<file path="src/rtl/gates_bist_pkg.sv">
// Shared types and golden model for the two-input gate block self-test.
package gates_bist_pkg;

  typedef enum logic [1:0] {
    ST_IDLE,
    ST_SETTLE,
    ST_SAMPLE,
    ST_DONE
  } state_t;

  localparam int GATE_AND  = 0;
  localparam int GATE_OR   = 1;
  localparam int GATE_XOR  = 2;
  localparam int GATE_XNOR = 3;

  // Golden response of the gate block to stimulus {A,B} = vec.
  function automatic logic [3:0] gate_expected(input logic [1:0] vec);
    logic a;
    logic b;
    logic [3:0] r;
    a = vec[1];
    b = vec[0];
    r[GATE_AND]  = a & b;
    r[GATE_OR]   = a | b;
    r[GATE_XOR]  = a ^ b;
    r[GATE_XNOR] = ~(a ^ b);
    return r;
  endfunction

endpackage

</file>
<file path="src/rtl/gates_bist.sv">
// BIST sequencer: sweeps {A,B} through 00..11, compares the returned gate
// outputs with the golden model and reports sticky per-gate/per-vector faults.
module gates_bist
  import gates_bist_pkg::*;
#(
  parameter int SETTLE_CYCLES = 2
) (
  input  logic       clk,
  input  logic       rst_n,
  input  logic       start,
  input  logic       abort,
  output logic       A,
  output logic       B,
  input  logic       and_i,
  input  logic       or_i,
  input  logic       xor_i,
  input  logic       xnor_i,
  output logic       busy,
  output logic       done,
  output logic       pass,
  output logic [3:0] fail_mask,
  output logic [3:0] fail_vec
);

  localparam logic [3:0] SETTLE_LAST = 4'(SETTLE_CYCLES - 1);

  state_t     state;
  logic [1:0] vec;
  logic [3:0] cnt;
  logic [3:0] gate_resp;
  logic [3:0] mism;
  logic [3:0] mask_next;

  // NOTE: combinational helpers assign every output unconditionally, so no latch can be inferred.
  always_comb begin
    gate_resp = 4'b0000;
    gate_resp[GATE_AND]  = and_i;
    gate_resp[GATE_OR]   = or_i;
    gate_resp[GATE_XOR]  = xor_i;
    gate_resp[GATE_XNOR] = xnor_i;
    mism      = gate_resp ^ gate_expected(vec);
    mask_next = fail_mask | mism;
  end

  // NOTE: all state uses non-blocking assignments so every register sees pre-edge values.
  always_ff @(posedge clk or negedge rst_n) begin
    if (!rst_n) begin
      state     <= ST_IDLE;
      vec       <= 2'd0;
      cnt       <= 4'd0;
      A         <= 1'b0;
      B         <= 1'b0;
      busy      <= 1'b0;
      done      <= 1'b0;
      pass      <= 1'b0;
      fail_mask <= 4'd0;
      fail_vec  <= 4'd0;
    end else begin
      done <= 1'b0;
      case (state)
        ST_IDLE: begin
          if (start) begin
            pass      <= 1'b0;
            fail_mask <= 4'd0;
            fail_vec  <= 4'd0;
            vec       <= 2'd0;
            cnt       <= 4'd0;
            A         <= 1'b0;
            B         <= 1'b0;
            busy      <= 1'b1;
            state     <= ST_SETTLE;
          end
        end
        ST_SETTLE: begin
          if (abort) begin
            state <= ST_IDLE;
            busy  <= 1'b0;
            A     <= 1'b0;
            B     <= 1'b0;
          end else begin
            cnt <= cnt + 4'd1;
            if (cnt == SETTLE_LAST) state <= ST_SAMPLE;
          end
        end
        ST_SAMPLE: begin
          // An aborted sample is discarded; partial results from earlier vectors stay.
          if (abort) begin
            state <= ST_IDLE;
            busy  <= 1'b0;
            A     <= 1'b0;
            B     <= 1'b0;
          end else begin
            fail_mask <= mask_next;
            if (|mism) fail_vec[vec] <= 1'b1;
            if (vec == 2'd3) begin
              state <= ST_DONE;
              busy  <= 1'b0;
              done  <= 1'b1;
              pass  <= (mask_next == 4'd0);
              A     <= 1'b0;
              B     <= 1'b0;
            end else begin
              vec      <= vec + 2'd1;
              {A, B}   <= vec + 2'd1;
              cnt      <= 4'd0;
              state    <= ST_SETTLE;
            end
          end
        end
        ST_DONE: state <= ST_IDLE;
        default: state <= ST_IDLE;
      endcase
    end
  end

endmodule

</file>
<file path="config.mk">
export PLATFORM = asap7
export DESIGN_NAME = gates_bist
export DESIGN_NICKNAME = d
export VERILOG_FILES = /design/src/rtl/gates_bist_pkg.sv /design/src/rtl/gates_bist.sv
export SDC_FILE = /design/constraint.sdc
export NUM_CORES = 1
export LEC_CHECK = 0
export ABC_AREA = 1
export BUFFER_PORTS_ARGS = -buffer_cell BUFx2_ASAP7_75t_R
export CAP_MARGIN = 10
export CORE_ASPECT_RATIO = 1.2
export CORE_MARGIN = 2.5
export CORE_UTILIZATION = 40
export CORNER = WC
export CTS_CLUSTER_SIZE = 12
export DETAILED_ROUTE_END_ITERATION = 12
export PLACE_DENSITY_LB_ADDON = 0.3
export SETUP_SLACK_MARGIN = 20.0
export SKIP_LAST_GASP = 1
export SLEW_MARGIN = 20
export SYNTH_ARGS = -nofsm -noshare
export SYNTH_HDL_FRONTEND = slang
export SYNTH_SLANG_ARGS = --single-unit
</file>
<file path="constraint.sdc">
# times in ps, capacitances in fF
create_clock -name clk -period 525 [get_ports clk]
set_input_delay 26.25 -clock clk [delete_from_list [all_inputs] [get_ports clk]]
set_output_delay 26.25 -clock clk [all_outputs]
set_load 1 [all_outputs]
</file>
==> results.txt, run 1 <==
----------------------------------------------------
[CTS]
  CTS H-Tree Depth ... 1
  Sinks on Clock Net ... 21
  Clock insertion delay at the later pin of the skew report ... 69 ps
  CTS tree ... built
  Num CTS Buffers ... 3
  Root cell of the clock tree ... BUFx2_ASAP7_75t_R
  Maximum clock path buffer count ... 2
  Post-CTS Resized ... 0
  Clock transition time at the flip-flop clock pins of the worst setup and hold paths ... 54 ps

[Yosys]
  Average size of a mapped cell ... 0.1251 µm²
  Register bit total from synthesis ... 21
  Count of warnings emitted by yosys ... 1
  Post-synthesis instance area ... 19.89 µm²
  Part of the Yosys area used for sequential elements ... 40.03%
  Number of instances in the synthesized netlist ... 159
  Number of different library cells in the post-synthesis netlist ... 20

[STA]
  Final number of setup-violating endpoints ... 0
  Upper clock frequency limit ... 2276 MHz
  Total Negative Setup Slacks ... 0 ps
  Slew of the pin with the lowest slew margin ... 138.7 ps
  RSZ-0062 raised after global routing ... no
  Setup Skew ... 6.524 ps
  Final Hold Fails ... 0
  Slew Viols, Final ... 0
  Worst slew slack as a fraction of its limit ... 56.67%
  Worst Setup Slack, final ... 85.67 ps
  Post-layout min period ... 439.3 ps
  Fin crit share ... 83.68%

[Floorplanning]
  Core area ... 46.45 µm²
  Initial standard-cell utilization of the core ... 42.81%
  Die extent in x ... 11.44 µm
  Rows ... 27
  Vertical extent of the die ... 12.72 µm
  Count of pins on the block boundary ... 21
  Area of the die ... 145.5 µm²

[Worst setup path]
  Critical path's slowest cell ... DFFASRHQNx1_ASAP7_75t_R
  Cell Chain, Critical Path ... NOR2x1, AND2x2, OAI21x1, NOR2x1, AOI21x1, NAND2x1, NAND2x1
  CP arrival ... 483 ps
  Crit path max fanout ... 9
  Required arrival time at the worst endpoint ... 569 ps
  Max incr delay on CP ... 152 ps
  Startpoint type of the worst setup path ... flop
  Gate family responsible for the most delay along the worst path ... simple AND/OR/NAND/NOR gates
  Setup Crit Path Kind ... reg2reg
  Critical path buffers and inverters ... 0
  Critical path capture point type ... flop

[Finish]
  Inserted Diodes ... 0
  Finished layout cell area ... 24.09 µm²
  Area added between synthesis and finish ... 21.12%
  Fill cell total of the finished layout ... 282
  Fraction of the core area covered by cells at the end of the flow ... 51.85%
  Share of final-layout standard cells stronger than drive strength 1 ... 21.95%
  Final-stage net count ... 214

[Route]
  Drt total wl ... 358 µm
  Final routed wire length divided by cell count ... 1.382 µm
  Remaining routing DRC violations ... 0
  WL M3 ... 177 µm
  M4 WL post-DR ... 28 µm
  Wire length the detailed router placed on M2 ... 140 µm
  Total number of vias ... 1,337
  Via density per instance ... 5.162
  Drt pass-1 iters ... 2
  ANT nets after route ... 0
  DRC violation total after the first TritonRoute iteration ... 13

[Global route]
  Wire length of the first global-routing pass ... 584 µm
  Vias in the first global route ... 1,229
  GRT overflow ... 0
  Largest net degree at the start of global routing ... 22
  All-Layer GR Usage ... 3.055%

[Place]
  Cell area after placement ... 23.50 µm²
  HPWL after detailed placement ... 299.5 µm
  Post-Place Worst Slack ... 92.15 ps
  Port-buffer cells ... 20
  Gpl congestion ... 0.4940

[Pwr]
  LEAKAGE ... 235.0 nW
  Pwr Total ... 0.1519 mW
  Power per unit of standard cell area ... 6307 mW/mm²
  Peak supply drop ... 1.310 mV

[Worst hold path]
  Hold Crit Class ... in2async

[Outcome]
  Status ... finished clean

[Job]
  Max-cap check violation count ... 0

----------------------------------------------------
[worst register-to-register path, stage by stage (launching register included)]
cell and delay, ps:
DFFASRHQNx1_ASAP7_75t_R 152, NOR2x1_ASAP7_75t_R 75, AND2x2_ASAP7_75t_R 53, OAI21x1_ASAP7_75t_R 20, NOR2x1_ASAP7_75t_R 27, AOI21x1_ASAP7_75t_R 43, NAND2x1_ASAP7_75t_R 25, NAND2x1_ASAP7_75t_R 19
[cells by family after synthesis]
kind of cell / after synthesis / synth area share [%]
xor+xnor: 5 / 4.106
compound gates: 38 / 20.75
flops: 21 / 40.03
other cells: 1 / 0.2199
buf+inv: 37 / 9.164
simple gates: 57 / 25.73
[final timing paths]
path	from	endpoint	slack [ps]	depth (start not counted)
min in group clk	start	state[1]	19	3
worst min-delay path	rst_n	fail_mask[2]	10	3
max in group asynchronous	rst_n	fail_vec[0]	473	3
worst min register to register	fail_vec[2]	fail_vec[2]	80	1
worst max-delay path	vec[0]	fail_vec[3]	86	7
worst max register to register	vec[0]	fail_vec[3]	86	7
[flip-flops by register name, summed over array words and instances (netlist names), 2 cells and up]
register and cells:
vec 2, cnt 4, state 2, fail_mask 4, fail_vec 4
[cell type report]
cell class | count | area (µm²) | area share (%)
Multi-Input combinational cell | 100 | 10.06 | 41.77
Tie cell | 21 | 0.9185 | 3.814
Inverter | 35 | 1.531 | 6.356
Tap cell | 54 | 1.575 | 6.538
Sequential cell | 21 | 7.961 | 33.05
Timing Repair Buffer | 24 | 1.750 | 7.264
Clock buffer | 4 | 0.2916 | 1.211
[layout by cell type (no fill, tap or decap)]
cell type	count
AND2x2_ASAP7_75t_R	2
AND3x1_ASAP7_75t_R	5
AO21x1_ASAP7_75t_R	8
AO22x1_ASAP7_75t_R	1
AOI21x1_ASAP7_75t_R	5
BUFx2_ASAP7_75t_R	28
DFFASRHQNx1_ASAP7_75t_R	21
INVx1_ASAP7_75t_R	35
NAND2x1_ASAP7_75t_R	25
NAND2x2_ASAP7_75t_R	1
NAND3x1_ASAP7_75t_R	1
NOR2x1_ASAP7_75t_R	18
OA21x2_ASAP7_75t_R	10
OAI21x1_ASAP7_75t_R	12
OAI22x1_ASAP7_75t_R	2
OR3x1_ASAP7_75t_R	5
TIEHIx1_ASAP7_75t_R	21
XNOR2x2_ASAP7_75t_R	1
XOR2x1_ASAP7_75t_R	1
XOR2x2_ASAP7_75t_R	3
[cell usage after synthesis (all sizes together)]
cell type  instances  area, µm²
AO21               8     0.6998
DFFASRHQN         21      7.961
BUF                2     0.2916
AND3               5     0.4374
TIEHI              1    0.04374
INV               35      1.531
NOR2              18      1.575
AND2               2     0.1750
XNOR2              1     0.1604
AO22               1     0.1312
OAI21             12      1.400
OA21              10      1.021
AOI21              5     0.5832
OAI22              2     0.2916
OR3                5     0.4374
NAND3              1     0.1604
NAND2             26      2.333
XOR2               4     0.6561
[what timing repair did]
action,4_1_cts,5_1_grt
endpoints found under the hold margin,22,0
setup buffers,0,0
hold buffers,4,0
[metrics by stage]
step,std cells,hold WS (ps)
after floorplan,179,-1.998
after global placement,251,56.33
after detailed placement,251,57.56
after CTS,259,13.23
after global routing,259,11.18
final,259,9.897
[routing by layer]
metal	track usage (%)	share of wire, %
M2	6.455	39
M3	6.119	49
M4	1.264	7.8
M5	0.9682	3.4
M6	0	0
M7	0	0
[power by group]
group	leakage (nW)	internal (mW)	switching [mW]
combinational	191	0.0340	0.0535
clock	3.77	0.00605	0.0109
sequential	40.3	0.0378	0.00949
Note: power is estimated with default switching activity, not from simulation.
==> run 2, diff against run 1 <==
- clock period: 525 -> 355 ps (I/O delays scaled with it)
==> results.txt, run 2 (synthesis gave the netlist of run 1 again) <==
----------------------------------------------------
[Outcome]
  Status ... finished with violations
  Violated checks ... negative setup slack

[STA]
  Slew Viols, Final ... 0
  Tightest hold margin ... 3.950 ps
  Fin crit share ... 107.5%
  Upper clock frequency limit ... 2621 MHz
  Worst Setup Slack, final ... -26.47 ps
  Slew of the pin with the lowest slew margin ... 142.7 ps
  RSZ-0062 raised after global routing ... yes
  Setup Skew ... 7.430 ps
  Post-layout min period ... 381.5 ps
  Final number of setup-violating endpoints ... 10
  Worst slew slack as a fraction of its limit ... 55.42%
  Final Hold Fails ... 0

[Pwr]
  Power per unit of standard cell area ... 10,050 mW/mm²
  Peak supply drop ... 2.392 mV
  LEAKAGE ... 341.7 nW

[Job]
  Max-cap check violation count ... 0

[Finish]
  Fraction of the core area covered by cells at the end of the flow ... 62.15%
  Share of final-layout standard cells stronger than drive strength 1 ... 43.95%
  Area added between synthesis and finish ... 45.16%
  Post-layout instance count excluding filler cells ... 302
  Inserted Diodes ... 0
  Commonest cells after routing, fill and taps aside ... 50 x BUFx2_ASAP7_75t_R, 28 x INVx1_ASAP7_75t_R, 21 x DFFASRHQNx1_ASAP7_75t_R, 21 x TIEHIx1_ASAP7_75t_R, 21 x NAND2x1_ASAP7_75t_R
  Final-stage net count ... 257
  Most frequent standard cell in the layout excluding fill and tap cells ... BUFx2_ASAP7_75t_R
  Largest regs ... cnt x4, fail_mask x4, fail_vec x4

[Floorplanning]
  Vertical extent of the die ... 12.72 µm
  Die extent in x ... 11.44 µm
  Core area ... 46.45 µm²
  Rows ... 27
  Initial standard-cell utilization of the core ... 42.81%
  Area of the die ... 145.5 µm²
  Count of pins on the block boundary ... 21

[Route]
  Remaining routing DRC violations ... 0
  Final routed wire length divided by cell count ... 1.384 µm
  Via density per instance ... 5.146
  DRC violation total after the first TritonRoute iteration ... 36
  Drt total wl ... 418 µm
  ANT nets after route ... 0
  Total number of vias ... 1,554
  Drt pass-1 iters ... 2

[Global route]
  Largest net degree at the start of global routing ... 22
  Vias in the first global route ... 1,465
  GRT overflow ... 0
  Wire length of the first global-routing pass ... 665 µm
  All-Layer GR Usage ... 3.443%

[CTS]
  Root cell of the clock tree ... BUFx2_ASAP7_75t_R
  Clock transition time at the flip-flop clock pins of the worst setup and hold paths ... 56 ps
  CTS H-Tree Depth ... 1
  Num CTS Buffers ... 3
  CTS tree ... built
  Sinks on Clock Net ... 21
  Maximum clock path buffer count ... 2
  Clock insertion delay at the later pin of the skew report ... 70 ps

[Place]
  HPWL after detailed placement ... 327.6 µm
  Gpl congestion ... 0.4955
  Post-Place Worst Slack ... -40.14 ps
  Port-buffer cells ... 20
  Count of placed standard cells including taps ... 280

[Worst setup path]
  Setup Crit Path Kind ... reg2reg
  CP arrival ... 429 ps
  Terminus of the critical flop-to-flop path ... fail_vec[2]
  Reg2reg path depth ... 6
  Required arrival time at the worst endpoint ... 402 ps
  Startpoint type of the worst setup path ... flop
  Reg2Reg Setup Slack ... -26 ps
  Source of the worst register-to-register timing path ... vec[1]
  Crit path max fanout ... 4
  Critical path capture point type ... flop

[Worst hold path]
  Hold Crit Class ... in2async

----------------------------------------------------
run 2: worst max path at each step:
stage	endpoint	slack [ps]	cells after the start	startpoint
finish	fail_vec[2]	-26	6	vec[1]
global route	fail_vec[3]	-35	9	vec[0]
CTS	fail_vec[3]	-23	6	vec[1]
detailed placement	fail_vec[1]	-40	8	vec[1]
global placement	fail_vec[3]	-32	8	vec[0]
floorplan	fail_vec[0]	-20	7	vec[0]
run 2: worst max-delay path, stage by stage, from the launching register on:
cell and delay, ps:
DFFASRHQNx1_ASAP7_75t_R 126, XOR2x2_ASAP7_75t_R 69, XOR2x1_ASAP7_75t_R 47, NOR2x1_ASAP7_75t_R 26
AOI21x1_ASAP7_75t_R 34, BUFx3_ASAP7_75t_R 38, OAI21x1_ASAP7_75t_R 17
run 2: layout make-up:
cell class | count | area [µm²]
clock buffers | 4 | 0.2916
tie cells | 21 | 0.9185
repair buffers | 67 | 5.482
inverters | 35 | 1.633
multi-input cells | 100 | 11.01
well taps | 54 | 1.575
flip-flops and latches | 21 | 7.961
fillers | 263 | 17.58
run 2: metal layers:
layer / routed length (µm) / global-route usage (%) / vias up
M5: 12 / 1.079 / 0
M6: 0 / 0 / 0
M1: - / - / 646
M3: 213 / 7.231 / 51
M2: 158 / 6.904 / 843
M7: 0 / 0 / -
M4: 33 / 1.425 / 14
run 2: power breakdown:
group | internal, mW | total (mW) | switching (mW) | leakage (nW)
logic | 0.0950 | 0.199 | 0.104 | 298
registers | 0.0558 | 0.0656 | 0.00968 | 40.3
clock network | 0.00895 | 0.0253 | 0.0163 | 3.77
run 2: what timing repair did:
item	in CTS	in global routing
setup buffers	9	6
endpoints found under the hold margin	22	0
endpoints found under the setup margin	19	19
resized for setup	19	10
hold buffers	4	0
pin swaps	21	20
run 2: through the flow:
stage	power (mW)	cell area (µm²)	setup TNS, ps
after floorplan	0.1890	21.00	-102.5
final	0.2902	28.87	-175.6
after CTS	0.2769	27.94	-168.3
after global placement	0.2324	25.98	-126.9
after global routing	0.3047	28.87	-301.1
after detailed placement	0.2337	25.98	-193.5
==> run 3, diff against run 2 <==
- CORE_UTILIZATION: 40 -> 52
==> results.txt, run 3 (synthesis gave the netlist of run 1 again) <==
----------------------------------------------------
[Worst setup path]
  Reg2Reg Setup Slack ... -34 ps
  Max incr delay on CP ... 122 ps
  Critical path buffers and inverters ... 1
  Startpoint type of the worst setup path ... flop
  Critical path's slowest cell ... DFFASRHQNx1_ASAP7_75t_R
  Cell Chain, Critical Path ... BUFx2, XNOR2x2, NOR2x1, OAI21x1, OAI21x1, NAND2x1, NAND2x1
  CP arrival ... 431 ps
  Crit path max fanout ... 5
  Setup Crit Path Kind ... reg2reg
  Gate family responsible for the most delay along the worst path ... flip-flops
  Critical path capture point type ... flop
  Required arrival time at the worst endpoint ... 397 ps

[Route]
  M4 WL post-DR ... 38 µm
  Via density per instance ... 5.260
  Remaining routing DRC violations ... 0
  ANT nets after route ... 0
  DRC violation total after the first TritonRoute iteration ... 24
  Wire length the detailed router placed on M2 ... 146 µm
  Drt total wl ... 403 µm
  Total number of vias ... 1,520
  WL M3 ... 208 µm
  Final routed wire length divided by cell count ... 1.394 µm
  Drt pass-1 iters ... 2

[CTS]
  Clock transition time at the flip-flop clock pins of the worst setup and hold paths ... 53 ps
  Sinks on Clock Net ... 21
  Maximum clock path buffer count ... 2
  Num CTS Buffers ... 3
  CTS tree ... built
  CTS H-Tree Depth ... 1
  Root cell of the clock tree ... BUFx2_ASAP7_75t_R
  Clock insertion delay at the later pin of the skew report ... 68 ps

[Pwr]
  Comb power frac ... 67.1%
  Fraction of power spent switching nets ... 45.54%
  Power per unit of standard cell area ... 10,090 mW/mm²
  Proportion of power drawn by the clock network ... 8.8%
  Portion of total power attributed to sequential cells ... 24.1%
  Peak supply drop ... 7.072 mV
  Pwr Total ... 0.2780 mW
  LEAKAGE ... 312.6 nW
  Internal portion of total power ... 0.1511 mW
  Net switching component of the power ... 0.1266 mW

[Place]
  HPWL after detailed placement ... 336.9 µm
  Port-buffer cells ... 20
  Cell area after placement ... 25.57 µm²
  Gpl congestion ... 0.4977
  Post-Place Worst Slack ... -39.74 ps
  Count of placed standard cells including taps ... 272

[STA]
  Slew Viols, Final ... 0
  Final Hold Fails ... 0
  Setup Skew ... 6.569 ps
  RSZ-0062 raised after global routing ... yes
  Fin crit share ... 109.4%
  Final number of setup-violating endpoints ... 9
  Slew of the pin with the lowest slew margin ... 139.0 ps
  Upper clock frequency limit ... 2574 MHz
  Worst Setup Slack, final ... -33.53 ps
  Worst slew slack as a fraction of its limit ... 56.56%
  Post-layout min period ... 388.5 ps

[Floorplanning]
  Core area ... 36.04 µm²
  Rows ... 24
  Count of pins on the block boundary ... 21
  Die extent in x ... 10.65 µm
  Initial standard-cell utilization of the core ... 55.18%
  Area of the die ... 125.3 µm²
  Vertical extent of the die ... 11.77 µm

[Global route]
  Vias in the first global route ... 1,555
  Largest net degree at the start of global routing ... 22
  Wire length of the first global-routing pass ... 684 µm
  GRT overflow ... 0
  All-Layer GR Usage ... 4.128%

[Outcome]
  Status ... finished with violations
  Violated checks ... negative setup slack

[Finish]
  Finished layout cell area ... 27.54 µm²
  Inserted Diodes ... 0
  Commonest cells after routing, fill and taps aside ... 53 x BUFx2_ASAP7_75t_R, 30 x INVx1_ASAP7_75t_R, 24 x NAND2x1_ASAP7_75t_R
  Final-stage net count ... 250
  Post-layout instance count excluding filler cells ... 289
  Most frequent standard cell in the layout excluding fill and tap cells ... BUFx2_ASAP7_75t_R
  Area added between synthesis and finish ... 38.49%
  Fill cell total of the finished layout ... 176
  Share of final-layout standard cells stronger than drive strength 1 ... 39.83%
  Largest regs ... cnt x4, fail_mask x4, fail_vec x4

[Worst hold path]
  Hold Crit Class ... in2async

[Job]
  Max-cap check violation count ... 0

----------------------------------------------------
## run 3: stage by stage
stage	TNS (ps)	hold WS [ps]	utilization (%)
after floorplan	-102.5	-10.50	-
after global placement	-102.7	47.63	70.95
after detailed placement	-178.6	47.74	70.95
after CTS	-103.7	6.710	75.40
after global routing	-308.1	6.600	76.42
final	-163.0	5.102	76.42
## run 3: path summary, 6_finish.rpt
check / start / to / depth (start not counted)
max in group asynchronous: rst_n / fail_vec[0] / 3
hold reg to reg: fail_vec[2] / fail_vec[2] / 1
setup reg to reg: vec[1] / fail_vec[1] / 7
hold / removal: rst_n / cnt[0] / 3
min in group clk: abort / done / 4
setup / recovery: vec[1] / fail_vec[1] / 7
## run 3: routing by layer
metal | part of all wire (%) | GRT usage (%)
M7 | 0 | 0
M6 | 0 | 0
M5 | 2.5 | 0.9376
M4 | 9.4 | 1.620
M3 | 52 | 8.797
M2 | 36 | 8.489
## run 3: what timing repair did
item | 4_1_cts | 5_1_grt
endpoints found under the setup margin | 19 | 19
hold buffers | 4 | 0
resized for setup | 11 | 6
pin swaps | 13 | 7
setup buffers | 8 | 1
endpoints found under the hold margin | 22 | 0
## run 3: final cells by class
class | count | area, µm² | share of cell area, %
Clock buffer | 4 | 0.2916 | 1.059
Inverter | 35 | 1.604 | 5.823
Multi-Input combinational cell | 100 | 10.77 | 39.12
Sequential cell | 21 | 7.961 | 28.90
Tap cell | 48 | 1.400 | 5.082
Tie cell | 21 | 0.9185 | 3.335
Timing Repair Buffer | 60 | 4.593 | 16.68
## run 3: tightest hold or removal path, delay by kind of cell
| family | cells | cell delay [ps] |
|---|---|---|
| buffers and inverters | 3 | 112 |
## run 3: power by group through the flow
stage	logic (mW)	registers, mW	clock network (mW)
2_1_floorplan	0.122	0.0668	0
4_1_cts	0.182	0.0667	0.0248
6_report	0.187	0.0669	0.0245
3_3_place_gp	0.159	0.0681	0
5_1_grt	0.197	0.0678	0.0265
3_5_place_dp	0.162	0.0686	0
